<file path="src/rtl/ultrasonic_echo_emulator_if.sv">
// Trig/echo link between a ranging controller (master) and the sensor emulator (slave).
// Also carries the programmed target and the emulator status signals.
interface ultrasonic_echo_emulator_if;
    logic       trig;
    logic [9:0] distance_cm;
    logic       no_target;
    logic       echo;
    logic       busy;
    logic [2:0] state_out;
    logic       trig_reject;

    modport master (
        output trig,
        output distance_cm,
        output no_target,
        input  echo,
        input  busy,
        input  state_out,
        input  trig_reject
    );

    modport slave (
        input  trig,
        input  distance_cm,
        input  no_target,
        output echo,
        output busy,
        output state_out,
        output trig_reject
    );
endinterface

</file>
<file path="src/rtl/ultrasonic_echo_emulator.sv">
// Sensor side of an HC-SR04 style trig/echo link: validates the trig pulse, waits out the
// burst, then answers with an echo whose width encodes the programmed distance.
module ultrasonic_echo_emulator #(
    parameter int unsigned TRIG_MIN_CYCLES = 1000,
    parameter int unsigned BURST_CYCLES    = 20000,
    parameter int unsigned CYCLES_PER_CM   = 5883,
    parameter int unsigned MIN_CM          = 2,
    parameter int unsigned MAX_CM          = 400,
    parameter int unsigned TIMEOUT_CYCLES  = 3800000,
    parameter int unsigned HOLDOFF_CYCLES  = 1000000
) (
    input logic                       clk,
    input logic                       rst,
    ultrasonic_echo_emulator_if.slave bus
);

    localparam int unsigned LenW   = 23;
    localparam int unsigned MaxA   = (TIMEOUT_CYCLES > HOLDOFF_CYCLES) ? TIMEOUT_CYCLES
                                                                       : HOLDOFF_CYCLES;
    localparam int unsigned MaxB   = (BURST_CYCLES > TRIG_MIN_CYCLES) ? BURST_CYCLES
                                                                      : TRIG_MIN_CYCLES;
    localparam int unsigned MaxCnt = (MaxA > MaxB) ? MaxA : MaxB;
    localparam int unsigned CntW   = ($clog2(MaxCnt + 1) > LenW) ? $clog2(MaxCnt + 1) : LenW;

    typedef enum logic [2:0] {
        StIdle     = 3'd0,
        StTrigHigh = 3'd1,
        StBurst    = 3'd2,
        StEchoHigh = 3'd3,
        StHoldoff  = 3'd4
    } state_e;

    state_e            state_q, state_d;
    logic              trig_meta_q, trig_meta_d;
    logic              trig_s_q, trig_s_d;
    logic              trig_dly_q, trig_dly_d;
    logic [1:0]        sync_vld_q, sync_vld_d;
    logic              armed_q, armed_d;
    logic [CntW-1:0]   cnt_q, cnt_d;
    logic [LenW-1:0]   echo_len_q, echo_len_d;
    logic              echo_q, echo_d;
    logic              trig_reject_q, trig_reject_d;
    logic              trig_rise;
    logic [LenW-1:0]   dist_eff;
    logic [LenW-1:0]   echo_len_calc;

    // Edge detection is armed only once the synchroniser has filled and shown trig low, so a
    // level already high at reset release is never taken as a trigger.
    always_comb begin
        trig_meta_d = bus.trig;
        trig_s_d    = trig_meta_q;
        trig_dly_d  = trig_s_q;
        sync_vld_d  = {sync_vld_q[0], 1'b1};
        armed_d     = armed_q | (sync_vld_q[1] & ~trig_s_q);
    end

    assign trig_rise = armed_q & trig_s_q & ~trig_dly_q;

    always_comb begin
        dist_eff = LenW'(bus.distance_cm);
        if (bus.distance_cm < 10'(MIN_CM)) begin
            dist_eff = LenW'(MIN_CM);
        end
        if (bus.no_target || (bus.distance_cm > 10'(MAX_CM))) begin
            echo_len_calc = LenW'(TIMEOUT_CYCLES);
        end else begin
            echo_len_calc = dist_eff * LenW'(CYCLES_PER_CM);
        end
    end

    always_ff @(posedge clk) begin
        if (rst) begin
            state_q <= StIdle;
        end else begin
            state_q <= state_d;
        end
    end

    always_comb begin
        state_d       = state_q;
        cnt_d         = cnt_q;
        echo_len_d    = echo_len_q;
        echo_d        = 1'b0;
        trig_reject_d = 1'b0;
        case (state_q)
            StIdle: begin
                if (trig_rise) begin
                    state_d = StTrigHigh;
                    cnt_d   = CntW'(1);
                end
            end
            StTrigHigh: begin
                if (trig_s_q) begin
                    if (cnt_q < CntW'(TRIG_MIN_CYCLES)) begin
                        cnt_d = cnt_q + CntW'(1);
                    end
                end else if (cnt_q >= CntW'(TRIG_MIN_CYCLES)) begin
                    echo_len_d = echo_len_calc;
                    state_d    = StBurst;
                    cnt_d      = CntW'(1);
                end else begin
                    trig_reject_d = 1'b1;
                    state_d       = StIdle;
                    cnt_d         = '0;
                end
            end
            StBurst: begin
                trig_reject_d = trig_rise;
                if (cnt_q == CntW'(BURST_CYCLES)) begin
                    state_d = StEchoHigh;
                    cnt_d   = CntW'(1);
                    echo_d  = 1'b1;
                end else begin
                    cnt_d = cnt_q + CntW'(1);
                end
            end
            StEchoHigh: begin
                trig_reject_d = trig_rise;
                // cnt_q numbers the echo-high cycle currently on the pin
                if (cnt_q == CntW'(echo_len_q)) begin
                    state_d = StHoldoff;
                    cnt_d   = CntW'(1);
                end else begin
                    cnt_d  = cnt_q + CntW'(1);
                    echo_d = 1'b1;
                end
            end
            StHoldoff: begin
                trig_reject_d = trig_rise;
                if (cnt_q == CntW'(HOLDOFF_CYCLES)) begin
                    state_d = StIdle;
                    cnt_d   = '0;
                end else begin
                    cnt_d = cnt_q + CntW'(1);
                end
            end
            default: begin
                state_d = StIdle;
                cnt_d   = '0;
            end
        endcase
    end

    always_comb begin
        bus.echo        = echo_q;
        bus.busy        = (state_q != StIdle);
        bus.state_out   = state_q;
        bus.trig_reject = trig_reject_q;
    end

    always_ff @(posedge clk) begin
        if (rst) begin
            trig_meta_q   <= 1'b0;
            trig_s_q      <= 1'b0;
            trig_dly_q    <= 1'b0;
            sync_vld_q    <= 2'b00;
            armed_q       <= 1'b0;
            cnt_q         <= '0;
            echo_len_q    <= '0;
            echo_q        <= 1'b0;
            trig_reject_q <= 1'b0;
        end else begin
            trig_meta_q   <= trig_meta_d;
            trig_s_q      <= trig_s_d;
            trig_dly_q    <= trig_dly_d;
            sync_vld_q    <= sync_vld_d;
            armed_q       <= armed_d;
            cnt_q         <= cnt_d;
            echo_len_q    <= echo_len_d;
            echo_q        <= echo_d;
            trig_reject_q <= trig_reject_d;
        end
    end

endmodule
</file>
<file path="src/flat_wrapper.sv">
// flat-port wrapper written by rule: the top's interface ports become plain ports
module ultrasonic_echo_emulator_flat 
#(
    parameter int unsigned TRIG_MIN_CYCLES = 1000,
    parameter int unsigned BURST_CYCLES    = 20000,
    parameter int unsigned CYCLES_PER_CM   = 5883,
    parameter int unsigned MIN_CM          = 2,
    parameter int unsigned MAX_CM          = 400,
    parameter int unsigned TIMEOUT_CYCLES  = 3800000,
    parameter int unsigned HOLDOFF_CYCLES  = 1000000
)
  (clk, rst, bus_trig, bus_distance_cm, bus_no_target, bus_echo, bus_busy, bus_state_out, bus_trig_reject);
  ultrasonic_echo_emulator_if bus_i ();
  input logic clk;
  input logic rst;
  input wire logic [$bits(bus_i.trig)-1:0] bus_trig;
  input wire logic [$bits(bus_i.distance_cm)-1:0] bus_distance_cm;
  input wire logic [$bits(bus_i.no_target)-1:0] bus_no_target;
  output wire logic [$bits(bus_i.echo)-1:0] bus_echo;
  output wire logic [$bits(bus_i.busy)-1:0] bus_busy;
  output wire logic [$bits(bus_i.state_out)-1:0] bus_state_out;
  output wire logic [$bits(bus_i.trig_reject)-1:0] bus_trig_reject;
  assign bus_i.trig = bus_trig;
  assign bus_i.distance_cm = bus_distance_cm;
  assign bus_i.no_target = bus_no_target;
  assign bus_echo = bus_i.echo;
  assign bus_busy = bus_i.busy;
  assign bus_state_out = bus_i.state_out;
  assign bus_trig_reject = bus_i.trig_reject;
  ultrasonic_echo_emulator #(.TRIG_MIN_CYCLES(TRIG_MIN_CYCLES), .BURST_CYCLES(BURST_CYCLES), .CYCLES_PER_CM(CYCLES_PER_CM), .MIN_CM(MIN_CM), .MAX_CM(MAX_CM), .TIMEOUT_CYCLES(TIMEOUT_CYCLES), .HOLDOFF_CYCLES(HOLDOFF_CYCLES)) u_core (.clk(clk), .rst(rst), .bus(bus_i));
endmodule
</file>
<file path="config.mk">
export PLATFORM = asap7
export DESIGN_NAME = ultrasonic_echo_emulator_flat
export DESIGN_NICKNAME = d
export VERILOG_FILES = /design/src/rtl/ultrasonic_echo_emulator_if.sv /design/src/rtl/ultrasonic_echo_emulator.sv /design/src/flat_wrapper.sv
export SDC_FILE = /design/constraint.sdc
export NUM_CORES = 1
export LEC_CHECK = 0
export BUFFER_PORTS_ARGS = -buffer_cell BUFx3_ASAP7_75t_R
export CORE_ASPECT_RATIO = 1.1
export CORE_MARGIN = 2
export CORE_UTILIZATION = 57
export CORNER = BC
export CTS_CLUSTER_SIZE = 40
export DETAILED_ROUTE_END_ITERATION = 8
export HOLD_SLACK_MARGIN = 5.0
export MAX_ROUTING_LAYER = M5
export PLACE_DENSITY_LB_ADDON = 0.2
export SETUP_SLACK_MARGIN = 10.0
export SYNTH_ARGS = -nofsm -noshare
export SYNTH_HDL_FRONTEND = slang
export SYNTH_SLANG_ARGS = --single-unit
</file>
<file path="constraint.sdc">
# times in ps, capacitances in fF
create_clock -name clk -period 820 [get_ports clk]
set_input_delay 82 -clock clk [delete_from_list [all_inputs] [get_ports clk]]
set_output_delay 82 -clock clk [all_outputs]
set_load 2 [all_outputs]
</file>
<file path="asap7_excerpts/config.mk">
# Some lines of asap7/config.mk
# The design's config.mk overrides what is set with ?=.
export DONT_USE_CELLS          = *x1p*_ASAP7* *xp*_ASAP7*
export DONT_USE_CELLS          += SDF* ICG*
export PLACE_DENSITY ?= 0.60
export MIN_ROUTING_LAYER       ?= M2
export MIN_CLK_ROUTING_LAYER   ?= M4
export MAX_ROUTING_LAYER       ?= M7
</file>
<file path="asap7_excerpts/tech.lef">
# Some lines of asap7/lef/asap7_tech_1x_201209.lef
LAYER M2
  TYPE ROUTING ;
  DIRECTION HORIZONTAL ;
  WIDTH 0.018 ;
  PITCH 0.045 0.036 ;
END M2
LAYER M3
  TYPE ROUTING ;
  DIRECTION VERTICAL ;
  PITCH 0.036 ;
  WIDTH 0.018 ;
END M3
LAYER M4
  TYPE ROUTING ;
  DIRECTION HORIZONTAL ;
  PITCH 0.048 ;
  WIDTH 0.024 ;
END M4
LAYER M5
  TYPE ROUTING ;
  DIRECTION VERTICAL ;
  PITCH 0.048 ;
  WIDTH 0.024 ;
END M5
LAYER M6
  TYPE ROUTING ;
  DIRECTION HORIZONTAL ;
  PITCH 0.064 ;
  WIDTH 0.032 ;
END M6
LAYER M7
  TYPE ROUTING ;
  DIRECTION VERTICAL ;
  PITCH 0.064 ;
  WIDTH 0.032 ;
  TYPE ROUTING ;
  DIRECTION VERTICAL ;
END M7
# Some lines of asap7/lef/asap7sc7p5t_28_R_1x_220121a.lef
SITE asap7sc7p5t
  CLASS CORE ;
  SIZE 0.054 BY 0.270 ;
END asap7sc7p5t
</file>
<file path="asap7_excerpts/setRC.tcl">
# Some lines of asap7/setRC.tcl
# kohm/um and fF/um, for estimates until the routed wires are extracted.
set_layer_rc -layer M2 -resistance 4.62311E-02 -capacitance 1.84542E-01
set_layer_rc -layer M3 -resistance 3.63251E-02 -capacitance 1.53955E-01
set_layer_rc -layer M4 -resistance 2.03083E-02 -capacitance 1.89434E-01
set_layer_rc -layer M5 -resistance 1.93005E-02 -capacitance 1.71593E-01
set_layer_rc -layer M6 -resistance 1.18619E-02 -capacitance 1.76146E-01
set_layer_rc -layer M7 -resistance 1.25311E-02 -capacitance 1.47030E-01
set_wire_rc -signal -resistance 3.23151E-02 -capacitance 1.73323E-01
set_wire_rc -clock -resistance 5.13971E-02 -capacitance 1.44549E-01
</file>
<file path="asap7_excerpts/cells.lib">
/* Parts of the Liberty data used for synthesis and timing (excerpt, values as in the source). It
   holds, for a selection of cell families, the type with the most total area after synthesis of run
   1. It also covers part of the worst setup path after synthesis of run 1. Delay tables are given
   for some arcs of that path, cut to the rows and columns near its slews and loads. Where several
   tables fit an arc's edges, the slowest sets its delay; tables that set no delay on this path are
   left out. Further tables are examples, with their first few index points only. Units and nominal
   conditions, the same in each file, are given once. Everything else is left out. */
/* asap7/lib/NLDM/asap7sc7p5t_INVBUF_RVT_FF_nldm_220122.lib.gz */
library (asap7sc7p5t_INVBUF_RVT_FF_nldm_211120) {
  delay_model : table_lookup;
  capacitive_load_unit (1,ff);
  leakage_power_unit : "1pW";
  time_unit : "1ps";
  voltage_unit : "1V";
  input_threshold_pct_fall : 50;
  input_threshold_pct_rise : 50;
  nom_temperature : 0;
  nom_voltage : 0.77;
  output_threshold_pct_fall : 50;
  output_threshold_pct_rise : 50;
  slew_lower_threshold_pct_fall : 10;
  slew_lower_threshold_pct_rise : 10;
  slew_upper_threshold_pct_fall : 90;
  slew_upper_threshold_pct_rise : 90;
  operating_conditions (PVT_0P77V_0C) {
    process : 1;
    temperature : 0;
    voltage : 0.77;
  }
  lu_table_template (delay_template_7x7_x1) {
    variable_1 : input_net_transition;
    variable_2 : total_output_net_capacitance;
  }
  cell (BUFx2_ASAP7_75t_R) {
    area : 0.0729;
    pin (Y) {
      direction : output;
      function : "A";
      max_capacitance : 92.16;
      timing () {
        related_pin : "A";
        timing_sense : positive_unate;
        timing_type : combinational;
        cell_fall (delay_template_7x7_x1) {
          index_1 ("5, 10");
          index_2 ("2.88, 5.76, 11.52");
          values ( \
            "15.6055, 19.421, 26.363", \
            "17.2451, 21.0313, 27.9712" \
          );
        }
      }
    }
    pin (A) {
      direction : input;
      capacitance : 0.577042;
    }
  }
  cell (INVx1_ASAP7_75t_R) {
    area : 0.04374;
    pin (Y) {
      direction : output;
      function : "!A";
      max_capacitance : 46.08;
      timing () {
        related_pin : "A";
        timing_sense : negative_unate;
        timing_type : combinational;
        cell_fall (delay_template_7x7_x1) {
          index_1 ("20, 40");
          index_2 ("0.72, 1.44, 2.88, 5.76");
          values ( \
            "7.4414, 10.1602, 14.3589, 21.2492", \
            "9.35102, 13.0167, 18.6943, 27.2499" \
          );
        }
      }
    }
    pin (A) {
      direction : input;
      capacitance : 0.683716;
    }
  }
}
/* asap7/lib/NLDM/asap7sc7p5t_OA_RVT_FF_nldm_211120.lib.gz */
library (asap7sc7p5t_OA_RVT_FF_nldm_211120) {
  lu_table_template (delay_template_7x7_x1) {
    variable_1 : input_net_transition;
    variable_2 : total_output_net_capacitance;
  }
  cell (OAI22x1_ASAP7_75t_R) {
    area : 0.1458;
    pin (Y) {
      direction : output;
      function : "(!A1 * !A2) + (!B1 * !B2)";
      max_capacitance : 46.08;
      timing () {
        related_pin : "B2";
        timing_sense : negative_unate;
        timing_type : combinational;
        when : "(A1 * A2 * !B1)";
        cell_rise (delay_template_7x7_x1) {
          index_1 ("5, 10");
          index_2 ("0.72, 1.44");
          values ( \
            "9.09198, 10.9648", \
            "10.5679, 12.4544" \
          );
        }
      }
    }
    pin (A1) {
      direction : input;
      capacitance : 1.19764;
    }
    pin (A2) {
      direction : input;
      capacitance : 1.33519;
    }
    pin (B1) {
      direction : input;
      capacitance : 1.10439;
    }
    pin (B2) {
      direction : input;
      capacitance : 1.24926;
    }
  }
}
/* asap7/lib/NLDM/asap7sc7p5t_SIMPLE_RVT_FF_nldm_211120.lib.gz */
library (asap7sc7p5t_SIMPLE_RVT_FF_nldm_250407) {
  lu_table_template (delay_template_7x7) {
    variable_1 : input_net_transition;
    variable_2 : total_output_net_capacitance;
  }
  power_lut_template (power_template_7x7) {
    variable_1 : input_transition_time;
    variable_2 : total_output_net_capacitance;
  }
  cell (AND3x1_ASAP7_75t_R) {
    area : 0.08748;
    pin (Y) {
      direction : output;
      function : "(A * B * C)";
      max_capacitance : 46.08;
      timing () {
        related_pin : "B";
        timing_sense : positive_unate;
        timing_type : combinational;
        cell_fall (delay_template_7x7) {
          index_1 ("10, 20");
          index_2 ("0.72, 1.44, 2.88");
          values ( \
            "12.4947, 14.4225, 17.9346", \
            "15.1641, 17.1399, 20.6945" \
          );
        }
      }
    }
    pin (A) {
      direction : input;
      capacitance : 0.653322;
    }
    pin (B) {
      direction : input;
      capacitance : 0.612447;
    }
    pin (C) {
      direction : input;
      capacitance : 0.645417;
    }
  }
  cell (FAx1_ASAP7_75t_R) {
    area : 0.20412;
    cell_leakage_power : 145.43;
    leakage_power () {
      value : 145.43;
    }
    pin (CON) {
      direction : output;
      function : "(!A * !B) + (!A * !CI) + (!B * !CI)";
      max_capacitance : 46.08;
      timing () {
        related_pin : "CI";
        timing_sense : negative_unate;
        timing_type : combinational;
        when : "(!A * B)";
        cell_rise (delay_template_7x7) {
          index_1 ("5, 10, 20");
          index_2 ("2.88, 5.76");
          values ( \
            "24.9282, 39.8634", \
            "26.4331, 41.4159", \
            "29.5052, 44.5427" \
          );
        }
      }
    }
    pin (SN) {
      direction : output;
      function : "(A * B * !CI) + (A * !B * CI) + (!A * B * CI) + (!A * !B * !CI)";
      max_capacitance : 46.08;
    }
    pin (A) {
      direction : input;
      capacitance : 2.04328;
    }
    pin (B) {
      direction : input;
      capacitance : 2.24198;
    }
    pin (CI) {
      direction : input;
      capacitance : 1.65129;
    }
  }
  cell (OR3x1_ASAP7_75t_R) {
    area : 0.08748;
    pin (Y) {
      direction : output;
      function : "(A) + (B) + (C)";
      max_capacitance : 46.08;
      timing () {
        related_pin : "C";
        timing_sense : positive_unate;
        timing_type : combinational;
        cell_fall (delay_template_7x7) {
          index_1 ("5, 10");
          index_2 ("1.44, 2.88");
          values ( \
            "22.3152, 26.5745", \
            "23.1986, 27.4568" \
          );
        }
      }
    }
    pin (A) {
      direction : input;
      capacitance : 0.653695;
    }
    pin (B) {
      direction : input;
      capacitance : 0.613187;
    }
    pin (C) {
      direction : input;
      capacitance : 0.646268;
    }
  }
  cell (XNOR2x2_ASAP7_75t_R) {
    area : 0.16038;
    cell_leakage_power : 154.365;
    leakage_power () {
      value : 154.365;
    }
    pin (Y) {
      direction : output;
      function : "(A * B) + (!A * !B)";
      max_capacitance : 92.16;
      internal_power () {
        related_pin : "B";
        rise_power (power_template_7x7) {
          index_1 ("5, 10");
          index_2 ("1.44, 2.88, 5.76");
          values ( \
            "1.28126, 1.30148, 1.31864", \
            "1.26902, 1.28803, 1.30624" \
          );
        }
      }
    }
    pin (A) {
      direction : input;
      capacitance : 1.08224;
    }
    pin (B) {
      direction : input;
      capacitance : 1.01434;
    }
  }
  cell (XOR2x2_ASAP7_75t_R) {
    area : 0.16038;
    pin (Y) {
      direction : output;
      function : "(A * !B) + (!A * B)";
      max_capacitance : 92.16;
      timing () {
        related_pin : "A";
        timing_sense : non_unate;
        timing_type : combinational;
        cell_rise (delay_template_7x7) {
          index_1 ("20, 40");
          index_2 ("1.44, 2.88, 5.76");
          values ( \
            "27.5547, 30.1879, 34.6614", \
            "31.3886, 34.001, 38.463" \
          );
        }
      }
    }
    pin (A) {
      direction : input;
      capacitance : 0.995826;
    }
    pin (B) {
      direction : input;
      capacitance : 1.08174;
    }
  }
}
/* asap7/lib/NLDM/asap7sc7p5t_SEQ_RVT_FF_nldm_220123.lib */
library (asap7sc7p5t_SEQ_RVT_FF_nldm_220123) {
  power_lut_template (passive_power_template_7x1) {
    variable_1 : input_transition_time;
  }
  cell (DFFHQNx1_ASAP7_75t_R) {
    area : 0.2916;
    leakage_power () {
      value : 150.698;
    }
    pin (QN) {
      direction : output;
      function : "IQN";
      max_capacitance : 46.08;
    }
    pin (CLK) {
      direction : input;
      capacitance : 0.52201;
      internal_power () {
        when : "(!D * !QN)";
        fall_power (passive_power_template_7x1) {
          index_1 ("5, 10");
          values ( \
            "0.729938, 0.724046" \
          );
        }
      }
    }
    pin (D) {
      direction : input;
      capacitance : 0.62135;
    }
    ff (IQN,IQNN) {
      clocked_on : "CLK";
      next_state : "!D";
    }
  }
}
</file>
After elaboration in Yosys (flattened, before gate mapping) --
Cells that the tools add are included.
Word-level totals: flip-flop bits (word level) 57, latch bits 0, memory bits (writable) 0, ROM bits 0, bits of input ports 14, output and inout port bits 6, word-level logic and storage cells 67, memories kept 0
Cells by class: add/subtract/negate cells 1, multiply operators 1, div/mod/pow operators 0, order comparisons 4, equal/unequal tests 13, shifts and indexed selects 0, mux-type cells 24, bitwise operators 6, reductions and logical operators 7
Operator list (count):
- 23-bit 2-to-1 mux | 7
- 23-bit case mux with 5 select lines | 1
- 23-bit by 1-bit adder with 23-bit output, second input constant | 1
- 23-bit by 15-bit equality test with 1-bit output, second input constant | 1
- 23-bit by 20-bit equality test with 1-bit output, second input constant | 1
- 23-bit equality test | 1
- 23-bit by 10-bit >= comparator with 1-bit output, second input constant | 1
- 23-bit by 10-bit less-than comparator with 1-bit output, second input constant | 1
- 10-bit by 13-bit multiplier with 23-bit output, second input constant | 1
- 3-bit 2-to-1 mux | 5
- 3-bit case mux with 5 select lines | 1
- 10-bit by 9-bit greater-than comparator with 1-bit output, second input constant | 1
- 10-bit by 2-bit less-than comparator with 1-bit output, second input constant | 1
- 10-bit 2-to-1 mux | 1
- 2-bit by 1-bit != test with 1-bit output, second input constant | 4
- 3-bit by 2-bit equality test with 1-bit output, second input constant | 2
- 1-bit 2-to-1 mux | 6
- 5-bit AND reduction | 1
- 1-bit case mux with 2 select lines | 2
- 1-bit AND | 3
- 3-bit by 1-bit equality test with 1-bit output, second input constant | 1
- 3-bit equality test, second input constant | 1
- 3-bit zero test | 1
- 3-bit != test, second input constant | 1
- other kinds (9) | 10

Depth between registers and ports, before layout --
Gate-level depths: netlist of run 1.
depth in word-level cells 4, depth in mapped cells 23, depth with buffers taken out 22

Least setup slack after synthesis of run 1 --
OpenSTA, ideal clock, no wires.
path type input-to-reg, from input bus_distance_cm[3], to register u_core.echo_len_q[18], library setup time 15.1 ps, arrival 696.2 ps, required time 804.9 ps, path slack 108.8 ps, stages on the path 22, path buffers 1, cells stage by stage BUFx2 -> OR2x2 -> OR3x1 -> OAI21x1 -> FAx1 -> FAx1 -> XOR2x2 -> FAx1 -> INVx1 -> FAx1 -> INVx1 -> FAx1 -> OR4x1 -> OA211x2 -> AO21x1 -> AO21x1 -> AO221x1 -> AO221x1 -> AND3x1 -> XNOR2x2 -> OAI22x1 -> AND2x2
On the way: cells in the longest elaborated chain, start to end 4, elaborated cells on any way between the ends 6, classes of those cells 1 x mul; 2 x order compare; 2 x mux; 1 x reduce/logical
Ends and longest elaborated chain:
- from (decl) | RTL line flat_wrapper.sv:17 | input wire logic [$bits(bus_i.distance_cm)-1:0] bus_distance_cm;
- 10-bit by 2-bit less-than comparator with 1-bit output | RTL line ultrasonic_echo_emulator.sv:61 | if (bus.distance_cm < 10'(MIN_CM)) begin
- 10-bit 2-to-1 mux | RTL line ultrasonic_echo_emulator.sv:61
- 10-bit by 13-bit multiplier with 23-bit output | RTL line ultrasonic_echo_emulator.sv:67 | echo_len_calc = dist_eff * LenW'(CYCLES_PER_CM);
- 23-bit 2-to-1 mux (*) | RTL line ultrasonic_echo_emulator.sv:64 | if (bus.no_target || (bus.distance_cm > 10'(MAX_CM))) begin
- to (signal assigned) | RTL line ultrasonic_echo_emulator.sv:169 | echo_len_q <= echo_len_d;
- to (decl) | RTL line ultrasonic_echo_emulator.sv:40 | logic [LenW-1:0] echo_len_q, echo_len_d;
Every way passes the cells marked *; elsewhere a longest branch is shown, timed or not. A chain may end at the register's enable or synchronous reset.

Worst setup path after layout of run 1 --
from input bus_distance_cm[2], to register u_core.echo_len_q[18]
Same word-level chain as after synthesis.

The excerpt's cells in the synthesized netlist of run 1 --
Cells by type:
- DFFHQNx1 | count 56, area 16.330 um2
- XNOR2x2 | count 56, area 8.981 um2
- FAx1 | count 41, area 8.369 um2
- XOR2x2 | count 38, area 6.094 um2
- INVx1 | count 96, area 4.199 um2
- AND3x1 | count 31, area 2.712 um2
- OR3x1 | count 24, area 2.100 um2
- BUFx2 | count 22, area 1.604 um2
- OAI22x1 | count 10, area 1.458 um2
- other types (32) | count 308, area 31.784 um2
- all cells | count 682, area 83.631 um2

Slew, load and delay along the worst setup path after synthesis of run 1 --
OpenSTA, ideal clock, no wires.
Launch: path type input-to-reg, input arrival 82.0 ps
Arcs:
- BUFx2 | arc A -> Y, edge in and out fall -> fall, input transition 0.0 ps, output load 5.21 fF, cell delay 17.1 ps
- OR2x2 | arc A -> Y, edge in and out fall -> fall, input transition 15.9 ps, output load 1.08 fF, cell delay 18.5 ps
- OR3x1 | arc C -> Y, edge in and out fall -> fall, input transition 7.2 ps, output load 2.45 fF, cell delay 25.7 ps
- OAI21x1 | arc A1 -> Y, edge in and out fall -> rise, input transition 17.1 ps, output load 4.60 fF, cell delay 21.4 ps
- FAx1 | arc CI -> CON, edge in and out rise -> fall, input transition 34.4 ps, output load 2.93 fF, cell delay 29.0 ps
- FAx1 | arc CON -> SN, edge in and out fall -> rise, input transition 40.4 ps, output load 2.33 fF, cell delay 25.6 ps
- FAx1 | arc CI -> SN, edge in and out rise -> fall, input transition 53.1 ps, output load 1.55 fF, cell delay 50.1 ps
- XOR2x2 | arc A -> Y, edge in and out fall -> rise, input transition 37.2 ps, output load 2.24 fF, cell delay 32.3 ps
- FAx1 | arc B -> CON, edge in and out rise -> fall, input transition 11.8 ps, output load 4.95 fF, cell delay 31.4 ps
- FAx1 | arc CON -> SN, edge in and out fall -> rise, input transition 54.6 ps, output load 0.68 fF, cell delay 18.3 ps
- INVx1 | arc A -> Y, edge in and out rise -> fall, input transition 25.5 ps, output load 1.65 fF, cell delay 11.6 ps
- FAx1 | arc CI -> CON, edge in and out fall -> rise, input transition 14.2 ps, output load 4.86 fF, cell delay 38.0 ps
- FAx1 | arc CON -> SN, edge in and out rise -> fall, input transition 71.7 ps, output load 3.01 fF, cell delay 30.3 ps
- INVx1 | arc A -> Y, edge in and out fall -> rise, input transition 51.2 ps, output load 3.32 fF, cell delay 25.0 ps
- FAx1 | arc B -> CON, edge in and out rise -> fall, input transition 31.4 ps, output load 2.97 fF, cell delay 29.3 ps
- OR4x1 | arc B -> Y, edge in and out fall -> fall, input transition 45.0 ps, output load 0.44 fF, cell delay 30.3 ps
- OA211x2 | arc C -> Y, edge in and out fall -> fall, input transition 9.7 ps, output load 1.78 fF, cell delay 29.3 ps
- AO21x1 | arc A1 -> Y, edge in and out fall -> fall, input transition 12.1 ps, output load 1.83 fF, cell delay 19.6 ps
- AO21x1 | arc A1 -> Y, edge in and out fall -> fall, input transition 13.1 ps, output load 0.94 fF, cell delay 17.3 ps
- AO221x1 | arc A1 -> Y, edge in and out fall -> fall, input transition 8.3 ps, output load 2.14 fF, cell delay 25.7 ps
- AO221x1 | arc A1 -> Y, edge in and out fall -> fall, input transition 15.6 ps, output load 2.39 fF, cell delay 27.7 ps
- AND3x1 | arc B -> Y, edge in and out fall -> fall, input transition 17.4 ps, output load 0.92 fF, cell delay 15.0 ps
- XNOR2x2 | arc B -> Y, edge in and out fall -> fall, input transition 7.2 ps, output load 1.23 fF, cell delay 18.7 ps
- OAI22x1 | arc B2 -> Y, edge in and out fall -> rise, input transition 8.1 ps, output load 0.58 fF, cell delay 9.6 ps
- AND2x2 | arc B -> Y, edge in and out rise -> rise, input transition 21.0 ps, output load 0.62 fF, cell delay 17.4 ps
End of the path: arrival 696.2 ps, required time 804.9 ps, path slack 108.8 ps

==> flow_summary.toml, run 1 <==
[floorplan]
core_um2 = 142
rows = 46
die_w_um = 15.5
die_area_um2 = 260
ios = 20
die_y_um = 16.7
initial_core_util_pct = 58.8

[detailed_routing]
num_vias = 5572
routedWlPerCell_um = 1.95
drt-total-wl_um = 1510
drtIter0Drc = 150
viasPerCell = 7.20
dr.pass1.iters = 4
drc = 0
ant_nets = 0

[worst_setup_path]
cp-start-kind = "primary input"
worstSetupPathType = "primary input to flop"
crit_slowest_cell = "FAx1"
endpoint_kind = "flop"
crit_arrival_ps = 749
crit_top_cell = "FAx1"
crit_buf_inv = 3
r2r_cells = 10
crit_fanout = 16
cp_cell_sequence = "BUFx3 > OR2x2 > OR3x1 > OAI21x1 > FAx1 > FAx1 > XOR2x2 > FAx1 > INVx1 > FAx1 > INVx1 > FAx1 > OR4x1 > OA211x2 > AO21x1 > AO21x1 > AO221x1 > AO221x1 > AND3x1 > XNOR2x2 > OAI22x1 > AND2x2"
path_depth = 22
cp_top_family = "adder cells"
critPathMaxStageDelay_ps = 76
worstPathRequired_ps = 857

[grt]
grtUsagem2_pct = 14.3
grt_max_degree = 21
m3_usage_pct = 16.6
grt_use_total_pct = 9.16
grt_overflow = 0
grt_pass1_vias = 5259
grt_most_used_layer = "M3"
grt_pass1_wl_um = 2480
grt_use_m4_pct = 1.08

[cts]
worstSkewPairLatency_ps = 44
cts_hold_buf = 0
cts_resized = 0
clk_pin_slew_worst_paths_ps = 21
cts_buffer_depth = 2
cts.sinks = 56
cts_root_buffer = "BUFx4"
cts_made_buffers = 5
htree_levels = 2
cts_tree = "built"
cts_setup_buffers = 0

[place]
dp_hpwl_um = 1290
dp_cells = 768
io_buffers = 19
gp_congestion = 0.639

[sta]
final_max_slew_viol_count = 0
final.setup.tns_ps = 0
holdWs_ps = 30.6
slew_headroom_pct = 64.6
post-route-min-period_ps = 712
grt_setup_unrepaired = "false"
tightest_slew_ps = 113
clock.fmax_ghz = 1.40
setup_viol = 0
skew_ps = 2.92
finalHoldViolCount = 0
period_share_pct = 86.9

[yosys]
syn_area_per_cell_um2 = 0.123
syn_area_um2 = 83.6
synthFlopType = "DFFHQNx1"
ys_warn_count = 1
synthTopCellsByArea = "DFFHQNx1 (20%), XNOR2x2 (11%), FAx1 (10%), XOR2x2 (7.3%), INVx1 (5.0%)"
synth.distinct_cells = 41
ys_seq_area_share_pct = 19.5
synth_nets = 737
synthCells = 682
yosysTopAreaCell = "DFFHQNx1"
synth_top_area_share_pct = 19.5
synth_seq_cells = 56
async_reset_ff_share_pct = 0
synth.most_common_cell = "INVx1"
synthTopCellsByCount = "INVx1 (96), DFFHQNx1 (56), XNOR2x2 (56)"

[power]
total_power_uw = 848
p_per_area_nw_per_um2 = 9790
ir_worst_vdd_v = 0.00315
power_leakage_nw = 61.4

[cells_and_area]
insertedDiodeCount = 0
area_growth_pct = 3.59
drive_gt1_share_pct = 36.2
final_cell_count_no_fill = 774
fill_cells = 778
final_nets = 738

[outcome]
status = "finished clean"

[worst_hold_path]
min_path_cells = 1
hp-class = "flop to flop"

[run]
drv_cap = 0
[cells by family (layout without fill, tap and decap cells)]
| logic type | after synthesis | in the layout | share of synthesized area, % |
|---|---|---|---|
| flip-flops | 56 | 56 | 19.5 |
| AND/OR/NAND/NOR | 227 | 227 | 25.3 |
| buffers and inverters | 123 | 123 | 7.46 |
| AO/OA/AOI/OAI | 129 | 129 | 17.8 |
| adder cells (fa/ha/maj) | 53 | 53 | 11.9 |
| XOR/XNOR | 94 | 94 | 18.0 |
[layer usage]
layer  up-vias  share of wire [%]  wire (µm)
M1        2206                  -          -
M2        3138                 36        539
M3         210                 57        858
M4          18                5.6         85
M5           0                2.0         30
M6           0                  0          0
M7           -                  0          0
[report_power, final]
part	leakage, nW	switching, mW	internal [mW]
sequential	9.21	0.000645	0.103
combinational	51.7	0.319	0.378
clock	0.429	0.0317	0.0155
[worst reg2reg max path, stage delays in order (launching register included)]
cell and delay, ps:
DFFHQNx1 58, XOR2x2 30, OR4x1 26, OR4x1 29, OR4x1 31, OR2x2 21, AND4x1 17, NOR2x1 25
AND2x2 22, NOR2x1 42, OA211x2 54
[through the flow]
step | util, % | setup slack (ps) | cell area (µm²)
floorplan | - | 109 | 83.6
global placement | 60.5 | 72.8 | 86.1
detailed placement | 60.5 | 58.8 | 86.1
CTS | 60.9 | 111 | 86.6
global route | 60.9 | 79.7 | 86.6
finish | 60.9 | 108 | 86.6
[placed cells by master (no fill, tap or decap), types with 13 or more instances in the layout]
cell type / synthesis / final
NAND2x1: 37 / 37
OR3x1: 24 / 24
OR4x1: 13 / 13
AND2x2: 33 / 33
OR2x2: 27 / 27
BUFx3: 2 / 19
DFFHQNx1: 56 / 56
NOR2x1: 24 / 24
INVx1: 96 / 96
OAI21x1: 13 / 13
XNOR2x2: 56 / 56
AO21x1: 33 / 33
AND3x1: 31 / 31
XOR2x2: 38 / 38
FAx1: 41 / 41
OA211x2: 14 / 14
OA21x2: 23 / 23
[flip-flops by register name (all words and copies together), names as in the netlist]
signal                  count
u_core.bus.state_out        3
u_core.bus.trig_reject      1
u_core.trig_meta_q          1
u_core.bus.echo             1
u_core.cnt_q               23
u_core.trig_dly_d           1
u_core.sync_vld_q           2
u_core.echo_len_q          22
u_core.trig_dly_q           1
u_core.armed_q              1
[area by class of cell]
type | instances | area [µm²] | share of cell area, %
Clock buffer | 5 | 0.510 | 0.589
Multi-Input combinational cell | 503 | 61.1 | 70.5
Tap cell | 92 | 2.68 | 3.10
Inverter | 98 | 4.32 | 4.98
Timing Repair Buffer | 19 | 1.66 | 1.92
Sequential cell | 56 | 16.3 | 18.8
Clock inverter | 1 | 0.0729 | 0.0841
[final timing paths]
kind / start / end / slack [ps]
min: u_core.sync_vld_q[0]$_DFF_P_ / u_core.sync_vld_q[1]$_SDFF_PP0_ / 31
min reg2reg: u_core.sync_vld_q[0]$_DFF_P_ / u_core.sync_vld_q[1]$_SDFF_PP0_ / 31
max: bus_distance_cm[2] / u_core.echo_len_q[18]$_SDFFE_PP0P_ / 108
max reg2reg: u_core.cnt_q[5]$_SDFFE_PP0P_ / u_core.cnt_q[14]$_SDFFE_PP0P_ / 467
Power figures use the tool's default switching activity.
==> run 2: changes to the inputs <==
- PLACE_DENSITY: unset -> 0.76
- PLACE_DENSITY_LB_ADDON: 0.2 -> unset
- RECOVER_POWER: unset -> 25
==> run 2 against run 1 <==
  * Non-clock buffer count unchanged
  * Sequential cell count unchanged
  * Utilization rose by 0.28 points
  * Critical path type unchanged
  * Largest cell class unchanged
==> flow_summary.toml, run 2 (same netlist as run 1, synthesis figures left out) <==
[outcome]
status = "finished clean"

[worst_setup_path]
cp_cell_sequence = "BUFx3 > OR2x2 > OR3x1 > OAI21x1 > FAx1 > FAx1 > XOR2x2 > FAx1 > INVx1 > FAx1 > INVx1 > FAx1 > OR4x1 > OA211x2 > AO21x1 > AO21x1 > AO221x1 > AO221x1 > AND3x1 > XNOR2x2 > OAI22x1 > AND2x2"
crit_top_cell = "FAx1"
crit_buf_inv = 3
crit_slowest_cell = "FAx1"
worstSetupPathType = "primary input to flop"
worstPathRequired_ps = 856
cp-start-kind = "primary input"
cp_top_family = "adder cells"
endpoint_kind = "flop"
crit_arrival_ps = 752
critPathMaxStageDelay_ps = 74
crit_fanout = 18

[sta]
clock.fmax_ghz = 1.40
final_max_slew_viol_count = 0
skew_ps = 3.84
post-route-min-period_ps = 716
final.setup.tns_ps = 0
setup_viol = 0
finalHoldViolCount = 0
grt_setup_unrepaired = "false"
slew_headroom_pct = 62.8
period_share_pct = 87.3
tightest_slew_ps = 119
holdWs_ps = 30.5

[floorplan]
die_y_um = 16.7
rows = 46
die_area_um2 = 260
die_w_um = 15.5
initial_core_util_pct = 58.8
ios = 20
core_um2 = 142

[cts]
worstSkewPairLatency_ps = 45
cts_buffer_depth = 2
cts_hold_buf = 0
cts_made_buffers = 5
clk_pin_slew_worst_paths_ps = 21
cts_setup_buffers = 0
cts_tree = "built"
cts.sinks = 56
cts_resized = 0
htree_levels = 2
cts_root_buffer = "BUFx4"

[cells_and_area]
insertedDiodeCount = 0
fill_cells = 721
final_cell_count_no_fill = 776
area_growth_pct = 4.06
final_cell_mix = "INVx1 (96), XNOR2x2 (56), DFFHQNx1 (56)"
final_nets = 738
final_common_cell = "INVx1"
regArea_um2 = 16.3
largest_register = "u_core.cnt_q"
largest_reg_flops = 23
design_area_um2 = 87.0
drive_gt1_share_pct = 36.1
multi_input_area_um2 = 61.0

[place]
io_buffers = 19
dp_hpwl_um = 1290
gp_congestion = 0.650
dp_cells = 768
place_area_um2 = 86.1

[power]
power_leakage_nw = 61.6
p_per_area_nw_per_um2 = 9980
ir_worst_vdd_v = 0.00319
total_power_uw = 868

[detailed_routing]
num_vias = 5656
viasPerCell = 7.29
routedWlPerCell_um = 1.95
drtIter0Drc = 216
drc = 0
ant_nets = 0
dr.pass1.iters = 4
drt-total-wl_um = 1520

[worst_hold_path]
hp-class = "flop to flop"

[grt]
grt_pass1_wl_um = 2490
grt_overflow = 0
grt_pass1_vias = 5285
grt_max_degree = 21
grt_use_total_pct = 9.18

[run]
drv_cap = 0
run 2: cell count changes in the layout (fill, tap and decap cells not counted), sizes merged:
cell / previous run / this run
BUF: 24 / 27
INV: 99 / 98
run 2: worst reg2reg max path, stage delays in order, from the launching register on:
cell	delay [ps]
DFFHQNx1	59
XOR2x2	30
OR4x1	26
OR4x1	28
OR4x1	31
OR2x2	21
AND4x1	17
NOR2x1	24
AND2x2	22
NOR2x1	41
OA211x2	58
run 2: cell type report:
type	count	share of cell area [%]
tap	92	3.08
timing repair buffer	19	1.81
inverter	98	4.96
sequential	56	18.8
clock buffer	8	1.26
multi-input combinational	503	70.1
run 2: per-layer routing:
metal,vias to the layer above,global-route usage [%],share of wire (%),wire length [µm]
M3,237,16.5,56,854
M1,2206,-,-,-
M5,0,1.89,2.7,41
M6,0,-,0,0
M7,-,-,0,0
M4,30,1.19,5.8,88
M2,3183,14.1,35,531
run 2: path summary, 6_finish.rpt:
check	from	to	slack (ps)	cells after the start
setup / recovery	bus_distance_cm[3]	u_core.echo_len_q[18]$_SDFFE_PP0P_	104	22
hold / removal	u_core.sync_vld_q[0]$_DFF_P_	u_core.sync_vld_q[1]$_SDFF_PP0_	31	1
setup reg to reg	u_core.cnt_q[5]$_SDFFE_PP0P_	u_core.cnt_q[14]$_SDFFE_PP0P_	465	10
hold reg to reg	u_core.sync_vld_q[0]$_DFF_P_	u_core.sync_vld_q[1]$_SDFF_PP0_	31	1
run 2: report_power, final:
part	internal [mW]	total [mW]	switching (mW)
Clock	0.0341	0.0666	0.0325
Combinational	0.378	0.698	0.320
Sequential	0.103	0.103	0.000648
run 2: metrics by stage:
stage	setup WS, ps	util, %
6_report	104	61.2
5_1_grt	76.9	61.2
4_1_cts	108	61.3
3_5_place_dp	56.0	60.5
3_3_place_gp	73.6	60.5
2_1_floorplan	109	-
==> run 3: changes to the inputs <==
- clock period: 820 -> 730 ps (I/O delays scaled with it)
==> run 3 against run 2 <==
  * Setup slack worse by 55 ps
  * Global-route usage is 0.051 points higher
  * Routed wire length shrank 0.92%
  * Non-clock buffer count increased by 8
  * Die area unchanged
  * Final area grew 0.47%
==> flow_summary.toml, run 3 (same netlist as run 1, synthesis figures left out) <==
[detailed_routing]
dr.pass1.iters = 4
drc = 0
num_vias = 5652
ant_nets = 0
routedWlPerCell_um = 1.92
wl_m3_um = 858
drt-m2-wl_um = 509
drtIter0Drc = 222
drt-total-wl_um = 1500
topRoutingLayerUsed = "M5"
wl_m4_um = 100
viasPerCell = 7.21

[worst_setup_path]
crit_fanout = 6
reg2reg_from = "u_core.cnt_q[5]$_SDFFE_PP0P_"
cp-start-kind = "primary input"
startpoint = "bus_distance_cm[3]"
endpoint_kind = "flop"
r2r_end = "u_core.cnt_q[14]$_SDFFE_PP0P_"
crit_arrival_ps = 720
reg2reg_slack_ps = 376
worstPathRequired_ps = 769
worstSetupPathType = "primary input to flop"
r2r_cells = 10

[floorplan]
ios = 20
initial_core_util_pct = 58.8
die_w_um = 15.5
rows = 46
die_area_um2 = 260
core_um2 = 142
die_y_um = 16.7

[worst_hold_path]
holdPathEnd = "u_core.sync_vld_q[1]$_SDFF_PP0_"
hp-class = "flop to flop"
min_from = "u_core.sync_vld_q[0]$_DFF_P_"
min_path_cells = 1

[sta]
final_max_slew_viol_count = 0
clock.fmax_ghz = 1.47
setup_viol = 0
final.setup.tns_ps = 0
holdWs_ps = 31.7
tightest_slew_ps = 104
finalHoldViolCount = 0
period_share_pct = 93.3
post-route-min-period_ps = 681
fin_ws_ps = 48.9
grt_setup_unrepaired = "false"
skew_ps = 4.48
slew_headroom_pct = 67.4

[cells_and_area]
design_area_um2 = 87.4
utilization_pct = 61.5
final_common_cell = "INVx1"
largest_reg_flops = 23
final_cell_count_no_fill = 784
drive_gt1_share_pct = 37.0
final_nets = 746
insertedDiodeCount = 0
area_growth_pct = 4.55
largest_register = "u_core.cnt_q"
final_cell_mix = "INVx1 (96), XNOR2x2 (56), DFFHQNx1 (56)"
fill_cells = 756

[place]
place_ws_ps = -2.61
place_area_um2 = 86.8
dp_cells = 776
dp_hpwl_um = 1300
gp_congestion = 0.627
io_buffers = 19

[power]
total_power_uw = 962
ir_worst_vdd_v = 0.00311
p_per_area_nw_per_um2 = 11000
power_leakage_nw = 61.8

[cts]
worstSkewPairLatency_ps = 47
htree_levels = 2
cts.sinks = 56
cts_hold_buf = 0
cts_root_buffer = "BUFx4"
cts_tree = "built"
cts_buffer_depth = 2
cts_setup_buffers = 0
cts_resized = 0
clk_pin_slew_worst_paths_ps = 24
cts_made_buffers = 5

[grt]
grt_max_degree = 21
grt_overflow = 0
grt_pass1_wl_um = 2530
grt_pass1_vias = 5434
grt_use_total_pct = 9.23

[run]
drv_cap = 0

[outcome]
status = "finished clean"
-- run 3: how the worst max path moves through the flow --
stage,endpoint,cells past startpoint
3_5_place_dp,u_core.echo_len_q[18]$_SDFFE_PP0P_,22
6_report,u_core.echo_len_q[18]$_SDFFE_PP0P_,22
5_1_grt,u_core.echo_len_q[18]$_SDFFE_PP0P_,22
4_1_cts,u_core.echo_len_q[18]$_SDFFE_PP0P_,22
2_1_floorplan,u_core.echo_len_q[18]$_SDFFE_PP0P_,22
3_3_place_gp,u_core.echo_len_q[18]$_SDFFE_PP0P_,22
-- run 3: area by class of cell --
class / instances / area (µm²) / share of cell area, %
Clock buffer: 6 / 0.627 / 0.717
Clock inverter: 2 / 0.175 / 0.200
Inverter: 98 / 4.32 / 4.94
Multi-Input combinational cell: 503 / 61.0 / 69.8
Sequential cell: 56 / 16.3 / 18.7
Tap cell: 92 / 2.68 / 3.07
Timing Repair Buffer: 27 / 2.26 / 2.58
-- run 3: critical path: stages --
cell and delay (ps):
BUFx3 11, OR2x2 17, OR3x1 26, OAI21x1 23, FAx1 61, FAx1 53
XOR2x2 33, FAx1 53, INVx1 12, FAx1 73, INVx1 29, FAx1 33
OR4x1 32, OA211x2 30, AO21x1 20, AO21x1 19, AO221x1 28, AO221x1 29
AND3x1 16, XNOR2x2 19, OAI22x1 10, AND2x2 18
-- run 3: where the power goes --
group	switching (mW)	internal, mW	leakage (nW)
combinational	0.358	0.428	52.0
sequential	0.000732	0.115	9.21
clock	0.0387	0.0219	0.598
-- run 3: layer usage --
metal	up-vias	track usage [%]
M5	0	1.56
M2	3155	14.2
M3	246	16.9
M4	28	1.01
M6	0	-
M7	-	-
M1	2223	-
